Note: the PDK is modified. The flow below ran on ASAP7 with modified .lib files, in which the cells' delays, pin capacitances and power were randomly rescaled. The results are therefore not those of the original ASAP7. The other PDK files (.lef, .gds, wire RC) are unchanged.

==> src/rtl/cell_selector.sv <==
`default_nettype none
// ============================================================================
// Module      : cell_selector
// Description : 3x3 board cursor driven by debounced push-buttons; issues a
//               fixed-length write strobe when placing on a free cell.
// Revision    : 1.0 - initial release
// ============================================================================
module cell_selector #(
    parameter int DEBOUNCE_CYCLES = 250000,
    parameter int PULSE_CYCLES    = 4,
    parameter int BLINK_CYCLES    = 12500000
) (
    input  logic       clk,
    input  logic       reset,
    input  logic       btn_up,
    input  logic       btn_down,
    input  logic       btn_left,
    input  logic       btn_right,
    input  logic       btn_place,
    input  logic [8:0] occupied,
    output logic [8:0] C,
    output logic       writeEn,
    output logic       place_reject,
    output logic       cursor_blink
);

    localparam int NBTN      = 5;
    localparam int BTN_PLACE = 0;
    localparam int BTN_UP    = 1;
    localparam int BTN_DOWN  = 2;
    localparam int BTN_LEFT  = 3;
    localparam int BTN_RIGHT = 4;
    localparam int DBW = (DEBOUNCE_CYCLES > 1) ? $clog2(DEBOUNCE_CYCLES + 1) : 1;
    localparam int PW  = (PULSE_CYCLES > 1) ? $clog2(PULSE_CYCLES) : 1;
    localparam int BW  = (BLINK_CYCLES > 1) ? $clog2(BLINK_CYCLES) : 1;

    typedef enum logic [1:0] {
        IDLE    = 2'd0,
        PULSE   = 2'd1,
        RELEASE = 2'd2
    } state_t;

    logic [NBTN-1:0] raw;
    logic [NBTN-1:0] sync1;
    logic [NBTN-1:0] sync2;
    logic [NBTN-1:0] level;
    logic [NBTN-1:0] level_d;
    logic [NBTN-1:0] armed;
    logic [NBTN-1:0] edges;
    logic [1:0]      sync_valid;

    assign raw = {btn_right, btn_left, btn_down, btn_up, btn_place};

    always_ff @(posedge clk) begin
        if (reset) begin
            sync1      <= '0;
            sync2      <= '0;
            sync_valid <= '0;
            level_d    <= '0;
            armed      <= '0;
            edges      <= '0;
        end else begin
            sync1      <= raw;
            sync2      <= sync1;
            sync_valid <= {sync_valid[0], 1'b1};
            level_d    <= level;
            // A button only arms once it has been seen released after reset,
            // so a button held through reset cannot fire.
            armed      <= armed | ({NBTN{sync_valid[1]}} & ~sync2 & ~level);
            edges      <= level & ~level_d & armed;
        end
    end

    generate
        for (genvar i = 0; i < NBTN; i++) begin : g_btn
            logic [DBW-1:0] cnt;
            always_ff @(posedge clk) begin
                if (reset) begin
                    cnt      <= '0;
                    level[i] <= 1'b0;
                end else if (sync2[i] != level[i]) begin
                    if (cnt == DBW'(DEBOUNCE_CYCLES - 1)) begin
                        cnt      <= '0;
                        level[i] <= sync2[i];
                    end else begin
                        cnt <= cnt + 1'b1;
                    end
                end else begin
                    cnt <= '0;
                end
            end
        end
    endgenerate

    state_t         state;
    state_t         state_n;
    logic [3:0]     idx;
    logic [3:0]     idx_n;
    logic [3:0]     row;
    logic [3:0]     col;
    logic [PW-1:0]  pcnt;
    logic [PW-1:0]  pcnt_n;
    logic           reject_n;
    logic           move;
    logic [BW-1:0]  bcnt;

    assign row = idx / 4'd3;
    assign col = idx % 4'd3;

    always_ff @(posedge clk) begin
        if (reset) begin
            state        <= IDLE;
            idx          <= 4'd4;
            pcnt         <= '0;
            place_reject <= 1'b0;
        end else begin
            state        <= state_n;
            idx          <= idx_n;
            pcnt         <= pcnt_n;
            place_reject <= reject_n;
        end
    end

    // Priority: place > up > down > left > right; lower ones are dropped.
    always_comb begin
        state_n  = state;
        idx_n    = idx;
        pcnt_n   = pcnt;
        reject_n = 1'b0;
        move     = 1'b0;
        case (state)
            IDLE: begin
                if (edges[BTN_PLACE]) begin
                    if (occupied[idx]) begin
                        reject_n = 1'b1;
                    end else begin
                        state_n = PULSE;
                        pcnt_n  = '0;
                    end
                end else if (edges[BTN_UP]) begin
                    idx_n = (row == 4'd0) ? idx + 4'd6 : idx - 4'd3;
                    move  = 1'b1;
                end else if (edges[BTN_DOWN]) begin
                    idx_n = (row == 4'd2) ? idx - 4'd6 : idx + 4'd3;
                    move  = 1'b1;
                end else if (edges[BTN_LEFT]) begin
                    idx_n = (col == 4'd0) ? idx + 4'd2 : idx - 4'd1;
                    move  = 1'b1;
                end else if (edges[BTN_RIGHT]) begin
                    idx_n = (col == 4'd2) ? idx - 4'd2 : idx + 4'd1;
                    move  = 1'b1;
                end
            end
            PULSE: begin
                if (pcnt == PW'(PULSE_CYCLES - 1)) begin
                    state_n = RELEASE;
                end else begin
                    pcnt_n = pcnt + 1'b1;
                end
            end
            RELEASE: begin
                if (!level[BTN_PLACE]) begin
                    state_n = IDLE;
                end
            end
            default: state_n = IDLE;
        endcase
    end

    assign writeEn = (state == PULSE);
    assign C       = 9'd1 << idx;

    always_ff @(posedge clk) begin
        if (reset || move) begin
            bcnt         <= '0;
            cursor_blink <= 1'b0;
        end else if (bcnt == BW'(BLINK_CYCLES - 1)) begin
            bcnt         <= '0;
            cursor_blink <= ~cursor_blink;
        end else begin
            bcnt <= bcnt + 1'b1;
        end
    end

endmodule
`default_nettype wire

==> config.mk <==
export PLATFORM = asap7
export DESIGN_NAME = cell_selector
export DESIGN_NICKNAME = d
export VERILOG_FILES = /design/src/rtl/cell_selector.sv
export SDC_FILE = /design/constraint.sdc
export NUM_CORES = 1
export LEC_CHECK = 0
export BC_NLDM_LIB_FILES = /design/modified/asap7sc7p5t_AO_RVT_FF_nldm_211120.lib /design/modified/asap7sc7p5t_INVBUF_RVT_FF_nldm_220122.lib /design/modified/asap7sc7p5t_OA_RVT_FF_nldm_211120.lib /design/modified/asap7sc7p5t_SIMPLE_RVT_FF_nldm_211120.lib /design/modified/asap7sc7p5t_SEQ_RVT_FF_nldm_220123.lib
export BUFFER_PORTS_ARGS = -buffer_cell BUFx4_ASAP7_75t_R
export CAP_MARGIN = 5
export CELL_PAD_IN_SITES_DETAIL_PLACEMENT = 0
export CELL_PAD_IN_SITES_GLOBAL_PLACEMENT = 1
export CORE_UTILIZATION = 43
export CORNER = BC
export DETAILED_ROUTE_END_ITERATION = 6
export PLACE_DENSITY_LB_ADDON = 0.1
export SYNTH_ARGS = -nofsm -noshare
export SYNTH_HDL_FRONTEND = slang
export SYNTH_SLANG_ARGS = --single-unit
==> constraint.sdc <==
# times in ps, capacitances in fF
create_clock -name clk -period 295 [get_ports clk]
set_input_delay 14.75 -clock clk [delete_from_list [all_inputs] [get_ports clk]]
set_output_delay 14.75 -clock clk [all_outputs]
set_load 1 [all_outputs]
==> asap7_excerpts/config.mk <==
# Some lines of asap7/config.mk
# The design's config.mk overrides what is set with ?=.
export DONT_USE_CELLS          = *x1p*_ASAP7* *xp*_ASAP7*
export DONT_USE_CELLS          += SDF* ICG*
export IO_PLACER_H             ?= M4
export IO_PLACER_V             ?= M5
export MIN_ROUTING_LAYER       ?= M2
export MIN_CLK_ROUTING_LAYER   ?= M4
export MAX_ROUTING_LAYER       ?= M7
==> asap7_excerpts/tech.lef <==
# Some lines of asap7/lef/asap7_tech_1x_201209.lef
LAYER M1
  TYPE ROUTING ;
  DIRECTION VERTICAL ;
  PITCH 0.036 ;
  WIDTH 0.018 ;
END M1
LAYER M2
  TYPE ROUTING ;
  DIRECTION HORIZONTAL ;
  WIDTH 0.018 ;
  PITCH 0.045 0.036 ;
END M2
LAYER M3
  TYPE ROUTING ;
  DIRECTION VERTICAL ;
  PITCH 0.036 ;
  WIDTH 0.018 ;
END M3
LAYER M4
  TYPE ROUTING ;
  DIRECTION HORIZONTAL ;
  PITCH 0.048 ;
  WIDTH 0.024 ;
END M4
LAYER M5
  TYPE ROUTING ;
  DIRECTION VERTICAL ;
  PITCH 0.048 ;
  WIDTH 0.024 ;
END M5
LAYER M6
  TYPE ROUTING ;
  DIRECTION HORIZONTAL ;
  PITCH 0.064 ;
  WIDTH 0.032 ;
END M6
LAYER M7
  TYPE ROUTING ;
  DIRECTION VERTICAL ;
  PITCH 0.064 ;
  WIDTH 0.032 ;
  TYPE ROUTING ;
  DIRECTION VERTICAL ;
END M7
# Some lines of asap7/lef/asap7sc7p5t_28_R_1x_220121a.lef
SITE asap7sc7p5t
  CLASS CORE ;
  SIZE 0.054 BY 0.270 ;
END asap7sc7p5t
==> asap7_excerpts/setRC.tcl <==
# Some lines of asap7/setRC.tcl
# Resistance in kohm and capacitance in fF, per um of wire. Final timing uses extracted values instead.
set_layer_rc -layer M2 -resistance 4.62311E-02 -capacitance 1.84542E-01
set_layer_rc -layer M3 -resistance 3.63251E-02 -capacitance 1.53955E-01
set_layer_rc -layer M4 -resistance 2.03083E-02 -capacitance 1.89434E-01
set_layer_rc -layer M5 -resistance 1.93005E-02 -capacitance 1.71593E-01
set_layer_rc -layer M6 -resistance 1.18619E-02 -capacitance 1.76146E-01
set_layer_rc -layer M7 -resistance 1.25311E-02 -capacitance 1.47030E-01
set_wire_rc -signal -resistance 3.23151E-02 -capacitance 1.73323E-01
set_wire_rc -clock -resistance 5.13971E-02 -capacitance 1.44549E-01
==> asap7_excerpts/modified/cells.lib <==
/* modified .lib: these are not the original PDK's values */
/* Excerpt of the modified library that the flow read. It holds, for a selection of cell families,
   the type with the most instances after synthesis of the first run. It also covers part of the
   worst setup path after layout of the first run. Delay tables are given for some arcs of that
   path, cut to the rows and columns near its slews and loads. Where several tables fit an arc's
   edges, the slowest sets its delay; tables that set no delay on this path are left out. Further
   tables are examples, with their first few index points only. Units and nominal conditions, the
   same in each file, are given once. Other cells, attributes and tables are omitted. */
/* /design/modified/asap7sc7p5t_AO_RVT_FF_nldm_211120.lib (modified) */
library (asap7sc7p5t_AO_RVT_FF_nldm_211120) {
  delay_model : table_lookup;
  capacitive_load_unit (1,ff);
  leakage_power_unit : "1pW";
  time_unit : "1ps";
  voltage_unit : "1V";
  nom_voltage : 0.77;
  lu_table_template (delay_template_7x7_x1) {
    variable_1 : input_net_transition;
    variable_2 : total_output_net_capacitance;
  }
  cell (AO21x1_ASAP7_75t_R) {
    area : 0.08748;
    leakage_power () {
      value : 72.1733;
    }
    pin (Y) {
      direction : output;
      function : "(A1 * A2) + (B)";
      timing () {
        related_pin : "A1";
        timing_sense : positive_unate;
        timing_type : combinational;
        cell_rise (delay_template_7x7_x1) {
          index_1 ("5, 10");
          index_2 ("0.72, 1.44, 2.88");
          values ( \
            "7.50636, 8.89112, 11.3714", \
            "8.04084, 9.42786, 11.9049" \
          );
        }
      }
    }
    pin (A1) {
      direction : input;
      capacitance : 0.558007;
      rise_capacitance : 0.558007;
      fall_capacitance : 0.550437;
    }
    pin (A2) {
      direction : input;
      capacitance : 0.570756;
      rise_capacitance : 0.570756;
      fall_capacitance : 0.570601;
    }
    pin (B) {
      direction : input;
      capacitance : 0.571017;
      rise_capacitance : 0.564136;
      fall_capacitance : 0.571017;
    }
  }
}
/* /design/modified/asap7sc7p5t_INVBUF_RVT_FF_nldm_220122.lib (modified) */
library (asap7sc7p5t_INVBUF_RVT_FF_nldm_211120) {
  lu_table_template (delay_template_7x7_x1) {
    variable_1 : input_net_transition;
    variable_2 : total_output_net_capacitance;
  }
  cell (BUFx2_ASAP7_75t_R) {
    area : 0.0729;
    leakage_power () {
      value : 88.7182;
    }
    pin (Y) {
      direction : output;
      function : "A";
      timing () {
        related_pin : "A";
        timing_sense : positive_unate;
        timing_type : combinational;
        cell_rise (delay_template_7x7_x1) {
          index_1 ("5, 10, 20");
          index_2 ("1.44, 2.88");
          values ( \
            "8.34145, 9.84477", \
            "9.34375, 10.8432", \
            "11.12, 12.6101" \
          );
        }
      }
    }
    pin (A) {
      direction : input;
      capacitance : 0.519338;
      rise_capacitance : 0.519338;
      fall_capacitance : 0.519035;
    }
  }
  cell (INVx1_ASAP7_75t_R) {
    area : 0.04374;
    leakage_power () {
      value : 29.6807;
    }
    pin (Y) {
      direction : output;
      function : "!A";
    }
    pin (A) {
      direction : input;
      capacitance : 0.731576;
      rise_capacitance : 0.731535;
      fall_capacitance : 0.731576;
    }
  }
  cell (INVx2_ASAP7_75t_R) {
    area : 0.05832;
    pin (Y) {
      direction : output;
      function : "!A";
      timing () {
        related_pin : "A";
        timing_sense : negative_unate;
        timing_type : combinational;
        cell_rise (delay_template_7x7_x1) {
          index_1 ("10, 20, 40");
          index_2 ("1.44, 2.88");
          values ( \
            "5.6497, 7.67634", \
            "7.43306, 10.1366", \
            "9.8802, 13.456" \
          );
        }
      }
    }
    pin (A) {
      direction : input;
      capacitance : 1.41288;
      rise_capacitance : 1.41185;
      fall_capacitance : 1.41288;
    }
  }
}
/* /design/modified/asap7sc7p5t_OA_RVT_FF_nldm_211120.lib (modified) */
library (asap7sc7p5t_OA_RVT_FF_nldm_211120) {
  lu_table_template (delay_template_7x7_x1) {
    variable_1 : input_net_transition;
    variable_2 : total_output_net_capacitance;
  }
  cell (OA211x2_ASAP7_75t_R) {
    area : 0.11664;
    pin (Y) {
      direction : output;
      function : "(A1 * B * C) + (A2 * B * C)";
      timing () {
        related_pin : "C";
        timing_sense : positive_unate;
        timing_type : combinational;
        when : "(A1 * A2 * B)";
        cell_fall (delay_template_7x7_x1) {
          index_1 ("40, 80");
          index_2 ("1.44, 2.88");
          values ( \
            "34.7509, 37.3538", \
            "45.4834, 48.2529" \
          );
        }
      }
    }
    pin (A1) {
      direction : input;
      capacitance : 0.384228;
      rise_capacitance : 0.381014;
      fall_capacitance : 0.384228;
    }
    pin (A2) {
      direction : input;
      capacitance : 0.404997;
      rise_capacitance : 0.404748;
      fall_capacitance : 0.404997;
    }
    pin (B) {
      direction : input;
      capacitance : 0.310282;
      rise_capacitance : 0.310282;
      fall_capacitance : 0.305507;
    }
    pin (C) {
      direction : input;
      capacitance : 0.317555;
      rise_capacitance : 0.317555;
      fall_capacitance : 0.311791;
    }
  }
  cell (OAI21x1_ASAP7_75t_R) {
    area : 0.11664;
    leakage_power () {
      value : 67.7652;
    }
    pin (Y) {
      direction : output;
      function : "(!A1 * !A2) + (!B)";
    }
    pin (A1) {
      direction : input;
      capacitance : 0.879839;
      rise_capacitance : 0.879839;
      fall_capacitance : 0.869693;
    }
    pin (A2) {
      direction : input;
      capacitance : 0.766033;
      rise_capacitance : 0.765103;
      fall_capacitance : 0.766033;
    }
    pin (B) {
      direction : input;
      capacitance : 0.979012;
      rise_capacitance : 0.978572;
      fall_capacitance : 0.979012;
    }
  }
}
/* /design/modified/asap7sc7p5t_SIMPLE_RVT_FF_nldm_211120.lib (modified) */
library (asap7sc7p5t_SIMPLE_RVT_FF_nldm_250407) {
  lu_table_template (delay_template_7x7) {
    variable_1 : input_net_transition;
    variable_2 : total_output_net_capacitance;
  }
  power_lut_template (power_template_7x7) {
    variable_1 : input_transition_time;
    variable_2 : total_output_net_capacitance;
  }
  cell (AND3x1_ASAP7_75t_R) {
    area : 0.08748;
    cell_leakage_power : 56.7444;
    leakage_power () {
      value : 56.7444;
    }
    pin (Y) {
      direction : output;
      function : "(A * B * C)";
      internal_power () {
        related_pin : "C";
        rise_power (power_template_7x7) {
          index_1 ("5, 10, 20");
          index_2 ("0.72, 1.44");
          values ( \
            "0.304185, 0.312446", \
            "0.295215, 0.303387", \
            "0.286894, 0.292239" \
          );
        }
      }
    }
    pin (A) {
      direction : input;
      capacitance : 0.646789;
      rise_capacitance : 0.645898;
      fall_capacitance : 0.646789;
    }
    pin (B) {
      direction : input;
      capacitance : 0.606323;
      rise_capacitance : 0.606323;
      fall_capacitance : 0.595263;
    }
    pin (C) {
      direction : input;
      capacitance : 0.638963;
      rise_capacitance : 0.638963;
      fall_capacitance : 0.627143;
    }
  }
  cell (AND5x2_ASAP7_75t_R) {
    area : 0.2916;
    pin (Y) {
      direction : output;
      function : "(A * B * C * D * E)";
      timing () {
        related_pin : "E";
        timing_sense : positive_unate;
        timing_type : combinational;
        cell_rise (delay_template_7x7) {
          index_1 ("10, 20, 40");
          index_2 ("5.76, 11.52");
          values ( \
            "38.1863, 47.6401", \
            "39.4681, 48.9216", \
            "41.3009, 50.7721" \
          );
        }
      }
    }
    pin (A) {
      direction : input;
      capacitance : 1.07576;
      rise_capacitance : 1.07245;
      fall_capacitance : 1.07576;
    }
    pin (B) {
      direction : input;
      capacitance : 1.02821;
      rise_capacitance : 1.02821;
      fall_capacitance : 0.997514;
    }
    pin (C) {
      direction : input;
      capacitance : 1.05969;
      rise_capacitance : 1.05969;
      fall_capacitance : 1.02872;
    }
    pin (D) {
      direction : input;
      capacitance : 1.02672;
      rise_capacitance : 1.02672;
      fall_capacitance : 0.992228;
    }
    pin (E) {
      direction : input;
      capacitance : 1.01512;
      rise_capacitance : 1.01512;
      fall_capacitance : 0.980587;
    }
  }
  cell (MAJx2_ASAP7_75t_R) {
    area : 0.13122;
    cell_leakage_power : 136.354;
    leakage_power () {
      value : 136.354;
    }
    pin (Y) {
      direction : output;
      function : "(A * B) + (A * C) + (B * C)";
      timing () {
        related_pin : "A";
        timing_sense : positive_unate;
        timing_type : combinational;
        cell_rise (delay_template_7x7) {
          index_1 ("5, 10");
          index_2 ("1.44, 2.88");
          values ( \
            "11.7221, 13.5356", \
            "12.7408, 14.5516" \
          );
        }
      }
    }
    pin (A) {
      direction : input;
      capacitance : 0.587479;
      rise_capacitance : 0.587479;
      fall_capacitance : 0.587207;
    }
    pin (B) {
      direction : input;
      capacitance : 1.11312;
      rise_capacitance : 1.10329;
      fall_capacitance : 1.11312;
    }
    pin (C) {
      direction : input;
      capacitance : 0.958583;
      rise_capacitance : 0.956314;
      fall_capacitance : 0.958583;
    }
  }
  cell (NAND2x1_ASAP7_75t_R) {
    area : 0.08748;
    cell_leakage_power : 71.5623;
    leakage_power () {
      value : 71.5623;
    }
    pin (Y) {
      direction : output;
      function : "(!A) + (!B)";
      timing () {
        related_pin : "A";
        timing_sense : negative_unate;
        timing_type : combinational;
        cell_rise (delay_template_7x7) {
          index_1 ("5, 10, 20");
          index_2 ("0.72, 1.44, 2.88");
          values ( \
            "5.81621, 7.3179, 10.237", \
            "7.04549, 8.55615, 11.4951", \
            "9.22072, 11.0182, 14.073" \
          );
        }
      }
      internal_power () {
        related_pin : "B";
        rise_power (power_template_7x7) {
          index_1 ("5, 10");
          index_2 ("0.72, 1.44, 2.88");
          values ( \
            "0.233093, 0.254846, 0.274749", \
            "0.212594, 0.231467, 0.253419" \
          );
        }
      }
    }
    pin (A) {
      direction : input;
      capacitance : 1.01424;
      rise_capacitance : 1.01424;
      fall_capacitance : 0.982591;
    }
    pin (B) {
      direction : input;
      capacitance : 1.01572;
      rise_capacitance : 1.0142;
      fall_capacitance : 1.01572;
    }
  }
  cell (NOR2x1_ASAP7_75t_R) {
    area : 0.08748;
    cell_leakage_power : 38.992;
    leakage_power () {
      value : 38.992;
    }
    pin (Y) {
      direction : output;
      function : "(!A * !B)";
    }
    pin (A) {
      direction : input;
      capacitance : 1.1766;
      rise_capacitance : 1.13697;
      fall_capacitance : 1.1766;
    }
    pin (B) {
      direction : input;
      capacitance : 1.19253;
      rise_capacitance : 1.19253;
      fall_capacitance : 1.19041;
    }
  }
  cell (NOR3x2_ASAP7_75t_R) {
    area : 0.2916;
    pin (Y) {
      direction : output;
      function : "(!A * !B * !C)";
      timing () {
        related_pin : "C";
        timing_sense : negative_unate;
        timing_type : combinational;
        cell_fall (delay_template_7x7) {
          index_1 ("10, 20");
          index_2 ("11.52, 23.04");
          values ( \
            "25.0863, 39.6197", \
            "28.4576, 43.0093" \
          );
        }
      }
    }
    pin (A) {
      direction : input;
      capacitance : 3.13251;
      rise_capacitance : 3.13251;
      fall_capacitance : 3.12115;
    }
    pin (B) {
      direction : input;
      capacitance : 3.06228;
      rise_capacitance : 2.95519;
      fall_capacitance : 3.06228;
    }
    pin (C) {
      direction : input;
      capacitance : 2.84243;
      rise_capacitance : 2.72691;
      fall_capacitance : 2.84243;
    }
  }
  cell (OR3x1_ASAP7_75t_R) {
    area : 0.08748;
    cell_leakage_power : 96.8329;
    leakage_power () {
      value : 96.8329;
    }
    pin (Y) {
      direction : output;
      function : "(A) + (B) + (C)";
    }
    pin (A) {
      direction : input;
      capacitance : 0.555641;
      rise_capacitance : 0.555641;
      fall_capacitance : 0.554597;
    }
    pin (B) {
      direction : input;
      capacitance : 0.521209;
      rise_capacitance : 0.511241;
      fall_capacitance : 0.521209;
    }
    pin (C) {
      direction : input;
      capacitance : 0.549328;
      rise_capacitance : 0.538189;
      fall_capacitance : 0.549328;
    }
  }
  cell (OR5x1_ASAP7_75t_R) {
    area : 0.11664;
    pin (Y) {
      direction : output;
      function : "(A) + (B) + (C) + (D) + (E)";
      timing () {
        related_pin : "D";
        timing_sense : positive_unate;
        timing_type : combinational;
        cell_fall (delay_template_7x7) {
          index_1 ("5, 10, 20");
          index_2 ("5.76, 11.52, 23.04");
          values ( \
            "35.4026, 46.3039, 66.4949", \
            "36.0919, 46.983, 67.1821", \
            "37.3143, 48.211, 68.4137" \
          );
        }
      }
    }
    pin (A) {
      direction : input;
      capacitance : 0.482239;
      rise_capacitance : 0.482239;
      fall_capacitance : 0.480621;
    }
    pin (B) {
      direction : input;
      capacitance : 0.444106;
      rise_capacitance : 0.434421;
      fall_capacitance : 0.444106;
    }
    pin (C) {
      direction : input;
      capacitance : 0.442403;
      rise_capacitance : 0.432248;
      fall_capacitance : 0.442403;
    }
    pin (D) {
      direction : input;
      capacitance : 0.442748;
      rise_capacitance : 0.431804;
      fall_capacitance : 0.442748;
    }
    pin (E) {
      direction : input;
      capacitance : 0.477402;
      rise_capacitance : 0.465761;
      fall_capacitance : 0.477402;
    }
  }
  cell (XOR2x2_ASAP7_75t_R) {
    area : 0.16038;
    cell_leakage_power : 173.492;
    leakage_power () {
      value : 173.492;
    }
    pin (Y) {
      direction : output;
      function : "(A * !B) + (!A * B)";
      timing () {
        related_pin : "A";
        timing_sense : non_unate;
        timing_type : combinational;
        cell_rise (delay_template_7x7) {
          index_1 ("5, 10, 20");
          index_2 ("1.44, 2.88");
          values ( \
            "13.3784, 14.8757", \
            "14.2282, 15.7279", \
            "15.7062, 17.2071" \
          );
        }
      }
    }
    pin (A) {
      direction : input;
      capacitance : 0.786703;
      rise_capacitance : 0.725788;
      fall_capacitance : 0.786703;
    }
    pin (B) {
      direction : input;
      capacitance : 0.854575;
      rise_capacitance : 0.854575;
      fall_capacitance : 0.849408;
    }
  }
}
/* /design/modified/asap7sc7p5t_SEQ_RVT_FF_nldm_220123.lib (modified) */
library (asap7sc7p5t_SEQ_RVT_FF_nldm_220123) {
  lu_table_template (delay_template_7x7) {
    variable_1 : input_net_transition;
    variable_2 : total_output_net_capacitance;
  }
  power_lut_template (passive_power_template_7x1) {
    variable_1 : input_transition_time;
  }
  cell (DFFHQNx1_ASAP7_75t_R) {
    area : 0.2916;
    leakage_power () {
      value : 200.428;
    }
    pin (QN) {
      direction : output;
      function : "IQN";
      timing () {
        related_pin : "CLK";
        timing_sense : non_unate;
        timing_type : rising_edge;
        cell_fall (delay_template_7x7) {
          index_1 ("5, 10");
          index_2 ("1.44, 2.88, 5.76");
          values ( \
            "20.0418, 23.2767, 28.2383", \
            "20.8976, 24.1332, 29.0942" \
          );
        }
      }
    }
    pin (CLK) {
      direction : input;
      capacitance : 0.417608;
      rise_capacitance : 0.413959;
      fall_capacitance : 0.417608;
      internal_power () {
        when : "(!D * !QN)";
        fall_power (passive_power_template_7x1) {
          index_1 ("5, 10");
          values ( \
            "0.562052, 0.557515" \
          );
        }
      }
    }
    pin (D) {
      direction : input;
      capacitance : 0.49708;
      rise_capacitance : 0.49708;
      fall_capacitance : 0.495405;
    }
    ff (IQN,IQNN) {
      clocked_on : "CLK";
      next_state : "!D";
    }
  }
}
The following results are with the modified .lib, not the original.
After elaboration in Yosys (flattened, before gate mapping):

Cells that the tools add are included.

* register bits after elaboration: 156
* bits of input ports: 16

* $add $sub $neg: 15
* divide/modulo/power cells: 2
* order comparisons: 1
* equal/unequal tests: 21
* shift operators: 1
* muxes and demuxes: 27
* bitwise gates (word level): 16
* reductions and logical operators: 21

Operators with widths (count)
* $add 18x1->18 const B: 5
* $eq 18x18->1 const B: 5
* $mux 4: 8
* $add 24x1->24 const B: 1
* $eq 24x24->1 const B: 1
* $and 5x5->5: 4
* $reduce_or 3->1: 6
* $not 5->5: 3
* $mux 2: 7
* $reduce_and 2->1: 5
* $mux 1: 9
* $shl 1x4->9 const A: 1
* $add 4x2->4 const B: 2
* $eq 4x2->1 const B: 2
* $logic_not 4->1: 2
* $ne 2x2->1 const B: 4
* $not 1->1: 8
* $reduce_and 4->1: 2
* $sub 4x2->4 const B: 2
* $pmux 2 s3: 1
* $lt 4x5->1 const B: 1
* $ne 1x1->1: 5
* $or 5x5->5: 1
* $add 4x1->4 const B: 1
* other kinds (17): 18

Depth between registers and ports, before layout:

Gate-level depths: netlist of the first run.

* word-level depth: 8
* mapped depth: 9
* depth with buffers taken out: 6

Worst setup path after synthesis of the first run:

OpenSTA, ideal clock, no wires.

* kind: register to register
* start: register bcnt[3]
* end: register bcnt[21]
* setup time: 2.0 ps
* arrival: 173.4 ps
* setup slack: 119.5 ps
* stages on the path, launching flop included: 9
* path buffers: 2
* path through: DFFHQNx1 OR5x1 BUFx6f INVx2 AND5x1 AND5x2 NOR3x2 OA211x2 BUFx3

* cells in the longest elaborated chain, start to end: 2
* elaborated cells on any way between the ends: 3
* classes of those cells: 1 x add/sub; 1 x eq/ne; 1 x reduce/logical

Ends and longest elaborated chain
* start, declared: line 105 `logic [BW-1:0] bcnt;`
* start signal, assigned: line 181 `bcnt <= bcnt + 1'b1;`
* branches (longest 2 deep; another with $add 24x1->24)

Parallel ways; which one is timed is not known.
A chain may end at the register's enable or synchronous reset.

Worst setup path in the final report of the first run:

Same ends and word-level chain as after synthesis.

Use of the excerpt's cells after synthesis of the first run:

Instances and area
* DFFHQNx1: count 156, area 45.490 um2
* AND3x1: count 104, area 9.098 um2
* NAND2x1: count 92, area 8.048 um2
* OR3x1: count 56, area 4.899 um2
* INVx1: count 54, area 2.362 um2
* BUFx2: count 34, area 2.479 um2
* XOR2x2: count 25, area 4.010 um2
* OAI21x1: count 25, area 2.916 um2
* NOR2x1: count 22, area 1.925 um2
* OA211x2: count 17, area 1.983 um2
* AO21x1: count 7, area 0.612 um2
* OR5x1: count 6, area 0.700 um2
* AND5x2: count 1, area 0.292 um2
* NOR3x2: count 1, area 0.292 um2
* MAJx2: count 1, area 0.131 um2
* INVx2: count 1, area 0.058 um2
* other types (20): count 166, area 17.248 um2
* total: count 768, area 102.541 um2

Slew, load and delay along the final worst setup path of the first run:

Extracted parasitics: loads include the wires, and delays are computed at the effective capacitance, not at the whole load.

* kind: register to register
* clock arrival at the launching flip-flop: 41.6 ps

Arcs
* DFFHQNx1: pins CLK -> QN, edges rise -> fall, wire delay to the input 0.0 ps, input slew 6.8 ps, fanout 3, load capacitance 2.39 fF, cell delay 22.3 ps, output arrival 63.9 ps
* OR5x1: pins D -> Y, edges fall -> fall, wire delay to the input 0.3 ps, input slew 12.8 ps, fanout 9, load capacitance 6.86 fF, cell delay 38.1 ps, output arrival 102.3 ps
* INVx2: pins A -> Y, edges fall -> rise, wire delay to the input 0.7 ps, input slew 32.6 ps, fanout 1, load capacitance 0.57 fF, cell delay 7.0 ps, output arrival 110.0 ps
* AND5x1: pins C -> Y, edges rise -> rise, wire delay to the input 0.0 ps, input slew 8.1 ps, fanout 1, load capacitance 1.17 fF, cell delay 31.0 ps, output arrival 141.0 ps
* AND5x2: pins E -> Y, edges rise -> rise, wire delay to the input 0.1 ps, input slew 15.1 ps, fanout 2, load capacitance 3.62 fF, cell delay 35.2 ps, output arrival 176.4 ps
* NOR3x2: pins C -> Y, edges rise -> fall, wire delay to the input 0.3 ps, input slew 19.2 ps, fanout 22, load capacitance 16.04 fF, cell delay 32.4 ps, output arrival 209.0 ps
* OA211x2: pins C -> Y, edges fall -> fall, wire delay to the input 1.6 ps, input slew 57.3 ps, fanout 1, load capacitance 0.53 fF, cell delay 37.7 ps, output arrival 248.3 ps

* arrival: 248.3 ps
* required time: 331.9 ps
* setup slack: 83.6 ps

The following results are with the modified .lib, not the original.
==> metrics.yaml, run 1 <==
outcome: "finished, final reports clean"
p_leak_nw: 80.00
min_path_cells: 3
final_max_slew_viol_count: 0
cp-start-kind: "flop"
worst_pin_slew_ps: 95.49
io_buffers: 27
min_period_ps: 211.4
place_congestion: 0.5508
vias: 6293
core_area_um2: 232.7
start_util_pct: 44.07
drt_iter0_markers: 136
r2r-end: "bcnt[21]$_SDFF_PP0_"
slew_headroom_pct: 70.16
die_width_um: 17.44
yosysTopAreaCellShare_pct: 44.36
clock_skew_ps: 9.537
ys_ff_latch: 156
synth_ff_type: "DFFHQNx1"
wl_per_cell_um: 1.671
die_h_um: 17.44
grt_pass1_wl_um: 2619
grt_pass1_vias: 5977
synthesis.area_um2: 102.5
worst_path_max_delay_cell: "OR5x1"
cp_cell_sequence: "OR5x1, INVx2, AND5x1, AND5x2, NOR3x2, OA211x2"
period_share_pct: 71.66
ir_drop_mv: 3.806
ctsHtreeMaxLevel: 4
first_pass_iters: 4
worstReg2RegStart: "bcnt[3]$_SDFF_PP0_"
whs_endpoint: "sync1[0]$_SDFF_PP0_"
synth_nets: 784
max_freq_mhz: 4730
drv_cap: 0
drtAntennaViolNets: 0
r2r_slack_ps: 84
clk_latency_ps: 42
tritoncts: "built"
cts-root-buf: "BUFx4"
post_drt_via_cell_ratio: 6.893
io_pins: 28
diodes: 0
nNetsFinal: 804
drc: 0
post_cts_resize_count: 0
synth.avg_cell_area_um2: 0.1335
syn_inst: 768
rsz0062_at_grt: "false"
slowest_delay_ps: 38
seq_area_frac_synth_pct: 44.36
grt_usage_pct: 6.348
syn2layout_area_growth_pct: 9.385
finalWirelength_um: 1526
synth_area_leaders: "DFFHQNx1, AND3x1, NAND2x1"
cts.sinks: 156
hold_viol: 0
hold_start: "btn_place"
netlist-cell-type-count: 36
yosysTopAreaCell: "DFFHQNx1"
grt_max_degree: 25
crit_fanout: 22
dieArea_um2: 304.2
post-place-ws_ps: 82.60
rows: 56
worst_slack_ps: 83.59
layout-drive-gt1-share_pct: 27.47
setup_tns_ps: 0
setup_violations: 0
path_buf_inv: 1
hp-class: "input pin to flop"
powerDensity_nw_per_um2: 12360
synthesis.yosys.warnings: 1
endpoint_kind: "flop"
required_ps: 332
cts.reportedPaths.clkPinSlew_ps: 7
synthArstFlopShare_pct: 0
synth_commonest_cells: "DFFHQNx1, AND3x1, NAND2x1, OR3x1, INVx1"
yosysMostFrequentCell: "DFFHQNx1"
cp.arrival_ps: 248
critPathTopFamily: "simple AND/OR/NAND/NOR gates"
cts_made_buffers: 17
dpl.hpwl_um: 1061
whs_ps: 3.224
cts_buffer_depth: 2
grt_remaining_overflow: 0
path_class: "flop to flop"
reg2reg_depth: 6
cells by family (layout without fill, tap and decap cells):
family                   after synthesis  in the layout  synth area share [%]
AO/OA/AOI/OAI                         78             78                 8.844
XOR/XNOR                              35             35                 5.474
adder cells (fa/ha/maj)                1              1                0.1280
buffers and inverters                 93            126                 5.176
flip-flops                           156            156                 44.36
AND/OR/NAND/NOR                      405            405                 36.02
layout by cell type (no fill, tap or decap), drive strengths merged, types with 11 or more instances in the layout:
cell	netlist	final
NAND2	92	92
AND3	104	104
OR3	56	56
OR4	25	25
XOR2	25	25
NOR2	22	22
OR2	33	33
DFFHQN	156	156
OA21	12	12
OA211	17	17
AND2	45	45
AND4	11	11
OAI21	25	25
BUF	38	62
INV	55	64
per-stage QoR:
stage	util [%]	instances	power (mW)	instance area [µm²]
after CTS	48.08	909	1.396	111.9
after global placement	45.45	870	0.6774	105.8
after detailed placement	45.45	870	0.6777	105.8
after global routing	48.20	913	1.424	112.2
after floorplan	-	768	0.6699	102.5
final	48.20	913	1.386	112.2
worst max-delay path by stage:
stage,cells after the start,slack [ps],start,to
5_1_grt,6,76,bcnt[0]$_SDFF_PP0_,bcnt[21]$_SDFF_PP0_
2_1_floorplan,8,120,bcnt[3]$_SDFF_PP0_,bcnt[21]$_SDFF_PP0_
3_5_place_dp,6,83,bcnt[3]$_SDFF_PP0_,bcnt[21]$_SDFF_PP0_
3_3_place_gp,6,86,bcnt[3]$_SDFF_PP0_,bcnt[21]$_SDFF_PP0_
6_report,6,84,bcnt[3]$_SDFF_PP0_,bcnt[21]$_SDFF_PP0_
4_1_cts,6,84,bcnt[3]$_SDFF_PP0_,bcnt[21]$_SDFF_PP0_
repair_timing:
| action | CTS | global route |
|---|---|---|
| hold endpoints to repair | 14 | 4 |
| hold buffers | 7 | 4 |
| setup buffers | 0 | 0 |
tightest hold or removal path, delay by kind of cell:
kind,cells,cell delay [ps]
buffers and inverters,2,18
AND/OR/NAND/NOR,1,13
area by class of cell:
cell class	count	area, µm²
clock buffer	23	4.957
clock inverter	9	0.6415
fill	1167	120.5
inverter	55	2.420
multi-input combinational	519	51.74
sequential	156	45.49
tap	112	3.266
timing repair buffer	39	3.645
power breakdown:
part	internal (mW)	switching, mW	leakage (nW)
registers	0.626	0.00471	34.1
clock network	0.440	0.279	5.25
logic	0.0195	0.0171	40.7
metal layers:
metal | vias up | wire [µm] | part of all wire (%) | GRT usage, %
M1 | 2654 | - | - | -
M2 | 3455 | 712 | 47 | 15.36
M3 | 160 | 721 | 47 | 12.04
M4 | 24 | 70 | 4.6 | 2.003
M5 | 0 | 21 | 1.4 | 1.658
M6 | 0 | 0 | 0 | 0
M7 | - | 0 | 0 | 0
registers in the layout (all words and copies together), names as in the netlist:
name,cells
sync1,5
place_reject,1
level_d,5
bcnt,24
idx,4
g_btn.cnt,90
sync_valid,2
cursor_blink,1
level,5
state,2
armed,5
pcnt,2
edges,5
sync2,5
(Power assumes the default switching activity.)
==> run 2: changes to the inputs <==
ABC_AREA = 1   (was not set)
clock period = 200 ps   (was 295 ps; I/O delays follow)
The following results are with the modified .lib, not the original.
==> metrics.yaml, run 2 <==
dp.cells: 1109  # +27%
setup_violations: 0  # unchanged
synthesis.yosys.warnings: 1  # unchanged
first_pass_iters: 3  # -1
setup_tns_ps: 0  # unchanged
grt_remaining_overflow: 0  # unchanged
period_share_pct: 88.09
yosysMostFrequentCell: "DFFHQNx1"
cp.arrival_ps: 166  # -82 ps
p_leak_nw: 88.05  # +10%
max_freq_mhz: 5676
final_common_cell: "DFFHQNx1"
core_area_um2: 281.1  # +21%
grt_max_degree: 24  # -4.0%
wl_per_cell_um: 1.670  # -0.11%
synthArstFlopShare_pct: 0  # unchanged
slew_headroom_pct: 78.09  # +7.9 points
ir_drop_mv: 5.776  # +52%
io_pins: 28  # unchanged
die_h_um: 18.87  # +8.2%
path_class: "flop to output port"
rsz0062_at_grt: "false"
postPlaceCellArea_um2: 126.6  # +20%
grt_pass1_vias: 7447  # +25%
yosysTopAreaCellShare_pct: 37.17  # -7.2 points
post_drt_via_cell_ratio: 6.638  # -3.7%
dieArea_um2: 356.0  # +17%
crit_fanout: 11  # -50%
largest_register_ffs: 90  # unchanged
min_period_ps: 176.2
required_ps: 190  # -142 ps
cts_buffer_depth: 2  # unchanged
dpl.hpwl_um: 1415  # +33%
top_regs: "g_btn.cnt (90), bcnt (24)"
ys_ff_latch: 156  # unchanged
min_path_cells: 5  # +2
powerDensity_nw_per_um2: 15990  # +29%
drc: 0  # unchanged
worst_pin_slew_ps: 70.12  # -25.37 ps
drt_iter0_markers: 151  # +11%
place_congestion: 0.5428  # -1.5%
endpoint_kind: "output port"
drv_cap: 0  # unchanged
hold_viol: 0  # unchanged
grt_pass1_wl_um: 3316  # +27%
cts.reportedPaths.clkPinSlew_ps: 7  # about the same
top_register: "g_btn.cnt"
diodes: 0  # unchanged
final_area_um2: 134.0  # +20%
cts-root-buf: "BUFx4"
synthesis.area_um2: 122.4  # +19%
drtAntennaViolNets: 0  # unchanged
fin_cells: 1159  # +27%
finalWirelength_um: 1935  # +27%
netlist-cell-type-count: 28  # -22%
start_util_pct: 43.53  # -0.54 points
synth_ff_type: "DFFHQNx1"
synth_area_leaders: "DFFHQNx1, AOI21x1, NAND2x1"
yosysTopAreaCell: "DFFHQNx1"
hold_buffers: 18  # +11
whs_ps: 2.208  # -1.016 ps
nNetsFinal: 1038  # +29%
tritoncts: "built"
syn2layout_area_growth_pct: 9.544
die_width_um: 18.87  # +8.2%
power_mw: 2.144  # +55%
cts_made_buffers: 17  # unchanged
clock_skew_ps: 3.261  # -6.277 ps
reg2reg_depth: 8  # +2
rows: 62  # +11%
fin_util_pct: 47.68  # -0.52 points
fillers: 1501  # +29%
hp-class: "input pin to flop"
ctsHtreeMaxLevel: 4  # unchanged
cp-start-kind: "flop"
post_cts_resize_count: 0  # unchanged
synth.avg_cell_area_um2: 0.1244  # -6.9%
postCtsSetupBuffers: 0  # unchanged
worst_slack_ps: 23.83  # -59.77 ps
syn_inst: 984  # +28%
seq_area_frac_synth_pct: 37.17  # -7.2 points
outcome: "finished, final reports clean"
synth_commonest_cells: "DFFHQNx1, INVx1, NAND2x1, AOI21x1, NOR2x1"
io_buffers: 27  # unchanged
synth_nets: 1000  # +28%
vias: 7694  # +22%
grt_usage_pct: 6.913  # +0.57 points
post-place-ws_ps: 41.86  # -40.73 ps
clk_latency_ps: 39  # -3 ps
final_max_slew_viol_count: 0  # unchanged
cts.sinks: 156  # unchanged
layout_common_cells: "DFFHQNx1, INVx1, NAND2x1, AOI21x1, NOR2x1"
layout-drive-gt1-share_pct: 16.71  # -11 points
run 2: logic make-up (layout without fill, tap and decap cells):
logic type	count (synthesis)	count (layout)	synth area share (%)
compound gates	253	253	23.64
simple gates	378	378	29.37
buf+inv	179	230	7.459
xor+xnor	18	18	2.359
flops	156	156	37.17
run 2: worst max-delay path: stages (launching register included):
cell and delay (ps):
DFFHQNx1 36, INVx1 28, NAND2x1 27, NOR2x1 20
BUFx4 15
run 2: final timing paths:
kind / startpoint / slack [ps] / to
max: idx[2]$_SDFFE_PP1P_ / 24 / C[7]
min reg2reg: g_btn[3].cnt[15]$_SDFF_PP0_ / 18 / g_btn[3].cnt[15]$_SDFF_PP0_
min: btn_place / 2 / sync1[0]$_SDFF_PP0_
max reg2reg: g_btn[3].cnt[0]$_SDFF_PP0_ / 42 / g_btn[3].cnt[10]$_SDFF_PP0_
run 2: cell type report:
cell class	instances	area [µm²]	area share, %
well taps	124	3.616	2.697
repair buffers	50	4.505	3.361
clock buffers	25	5.555	4.144
clock inverters	7	0.5540	0.4133
flip-flops and latches	156	45.49	33.94
multi-input cells	649	67.75	50.54
inverters	148	6.576	4.905
run 2: routing by layer:
layer / routed length (µm) / part of all wire [%] / vias up / track usage, %
M1: - / - / 3352 / -
M2: 822 / 42 / 4158 / 15.22
M3: 1004 / 52 / 144 / 14.62
M4: 69 / 3.6 / 40 / 1.864
M5: 39 / 2.0 / 0 / 1.778
M6: 0 / 0 / 0 / 0
M7: 0 / 0 / - / 0
run 2: report_power, final:
group          total, mW  leakage, nW  internal [mW]  switching, mW
logic             0.0683         48.2         0.0300         0.0382
clock network       1.14         5.80          0.720          0.425
registers          0.931         34.1          0.923        0.00771
total               2.14         88.0           1.67          0.471
==> run 3: changes to the inputs <==
CORE_UTILIZATION = 51   (was 43)
CTS_BUF_LIST = BUFx4_ASAP7_75t_R BUFx8_ASAP7_75t_R   (was not set)
The following results are with the modified .lib, not the original.
==> metrics.yaml, run 3 (synthesis results as in run 2) <==
clkPwrFrac_pct: 44.9  # -8.5 points
hp-class: "input pin to flop"
slew_headroom_pct: 78.17  # +0.085 points
vias: 7798  # +1.4%
cp_cell_sequence: "INVx1, NAND2x1, NOR2x1, BUFx4"
min_period_ps: 175.4  # -0.7666 ps
p_seq_share_pct: 51.4  # +8.0 points
tritoncts: "built"
rsz0062_at_grt: "false"
grt_max_degree: 24  # unchanged
post_drt_via_cell_ratio: 6.810  # +2.6%
place_congestion: 0.5337  # -1.7%
start_util_pct: 51.48  # +8.0 points
worst_path_max_delay_cell: "DFFHQNx1"
slowest_delay_ps: 36  # about the same
finalWirelength_um: 1879  # -2.9%
p_leak_nw: 85.41  # -3.0%
largest_register_ffs: 90  # unchanged
max_freq_mhz: 5701  # +0.44%
fillers: 1340  # -11%
layout-drive-gt1-share_pct: 16.39  # -0.32 points
top_register: "g_btn.cnt"
period_share_pct: 87.70  # -0.38 points
setup_tns_ps: 0  # unchanged
die_width_um: 17.49  # -7.3%
drtAntennaViolNets: 0  # unchanged
hold_viol: 0  # unchanged
io_buffers: 27  # unchanged
clk_latency_ps: 35  # -4 ps
path_class: "flop to output port"
first_pass_iters: 4  # +1
post_cts_resize_count: 0  # unchanged
cts.sinks: 156  # unchanged
cts_buffer_depth: 2  # unchanged
cts.reportedPaths.clkPinSlew_ps: 10  # +2 ps
cts-root-buf: "BUFx4"
cts_made_buffers: 17  # unchanged
min_path_cells: 5  # unchanged
ir_drop_mv: 4.855  # -16%
cp.arrival_ps: 165  # about the same
syn2layout_area_growth_pct: 7.471
clock_skew_ps: 3.124  # -0.1371 ps
power_switching_mw: 0.4708  # about the same
grt_usage_pct: 7.791  # +0.88 points
core_area_um2: 237.7  # -15%
wl_per_cell_um: 1.641  # -1.7%
setup_violations: 0  # unchanged
worst_slack_ps: 24.59  # +0.7666 ps
grt_remaining_overflow: 0  # unchanged
diodes: 0  # unchanged
ctsHtreeMaxLevel: 4  # unchanged
reg2reg_depth: 8  # unchanged
internal-power_mw: 1.335  # -20%
drv_cap: 0  # unchanged
required_ps: 190  # about the same
power_frac_comb_pct: 3.7  # +0.5 points
drc: 0  # unchanged
crit_fanout: 11  # unchanged
drt_iter0_markers: 81  # -46%
rows: 57  # -8.1%
final_common_cell: "DFFHQNx1"
outcome: "finished, final reports clean"
endpoint_kind: "output port"
io_pins: 28  # unchanged
top_regs: "g_btn.cnt (90), bcnt (24)"
swShare_pct: 26.07  # +4.1 points
dpl.hpwl_um: 1404  # -0.80%
die_h_um: 17.49  # -7.3%
nNetsFinal: 1034  # -0.39%
layout_common_cells: "DFFHQNx1, INVx1, NAND2x1, AOI21x1, NOR2x1"
final_max_slew_viol_count: 0  # unchanged
powerDensity_nw_per_um2: 13730  # -14%
cp-start-kind: "flop"
dieArea_um2: 305.9  # -14%
post-place-ws_ps: 43.69  # +1.829 ps
worst_pin_slew_ps: 69.85  # -0.2718 ps
grt_pass1_wl_um: 3218  # -3.0%
grt_pass1_vias: 7427  # -0.27%
## run 3: changes by cell type in the layout (fill, tap and decap cells not counted)
cell    change
BUFx10     -16
BUFx8      +11
INVx4       +6
BUFx2       -5
BUFx24      -3
INVx2       +3
INVx3       -3
BUFx3       +1
BUFx4       +1
INVx5       +1
## run 3: cell type report
type,instances,area [µm²],share of cell area [%]
clock buffer,18,3.003,2.284
clock inverter,14,1.137,0.8647
inverter,148,6.576,5.000
multi-input combinational,649,67.75,51.52
sequential,156,45.49,34.59
tap,114,3.324,2.528
timing repair buffer,46,4.228,3.215
## run 3: layer usage
layer	vias to the layer above	routed length (µm)	global-route usage, %
M3	172	969	16.36
M7	-	0	0
M2	4250	795	17.69
M6	0	0	0
M1	3344	-	-
M4	32	77	1.687
M5	0	37	2.026
## run 3: path summary, 6_finish.rpt
kind                                                   from                           to  slack (ps)
worst max-delay path                    idx[2]$_SDFFE_PP1P_                         C[7]          25
worst min-delay path                               btn_left          sync1[3]$_SDFF_PP0_           2
worst max register to register   g_btn[3].cnt[0]$_SDFF_PP0_   g_btn[3].cnt[3]$_SDFF_PP0_          44
worst min register to register  g_btn[3].cnt[15]$_SDFF_PP0_  g_btn[3].cnt[15]$_SDFF_PP0_          18
## run 3: power groups by stage
| stage | clock, mW | combinational, mW | sequential [mW] |
|---|---|---|---|
| after floorplan | 0 | 0.0491 | 0.949 |
| after global placement | 0 | 0.0625 | 0.950 |
| after detailed placement | 0 | 0.0627 | 0.950 |
| after CTS | 0.828 | 0.0674 | 0.929 |
| after global routing | 0.862 | 0.0710 | 0.926 |
| final | 0.811 | 0.0669 | 0.927 |
## run 3: through the flow
| stage | util, % | area [µm²] | hold WS [ps] | cells | total power, mW |
|---|---|---|---|---|---|
| after floorplan | - | 122.4 | 10.08 | 984 | 0.9985 |
| after global placement | 53.19 | 126.4 | 18.41 | 1100 | 1.013 |
| after detailed placement | 53.19 | 126.4 | 18.68 | 1100 | 1.013 |
| after CTS | 55.33 | 131.5 | 0.5391 | 1145 | 1.824 |
| after global routing | 55.33 | 131.5 | 0.8190 | 1145 | 1.860 |
| final | 55.33 | 131.5 | 2.498 | 1145 | 1.806 |
## run 3: critical path, delay by kind of cell, from the launching register on
| kind | cells | cell delay (ps) |
|---|---|---|
| AND/OR/NAND/NOR | 2 | 47 |
| flip-flops | 1 | 36 |
| buffers and inverters | 2 | 44 |
## run 3: repair_timing
item	4_1_cts	5_1_grt
hold buffers	13	0
setup buffers	0	0
hold endpoints to repair	7	0
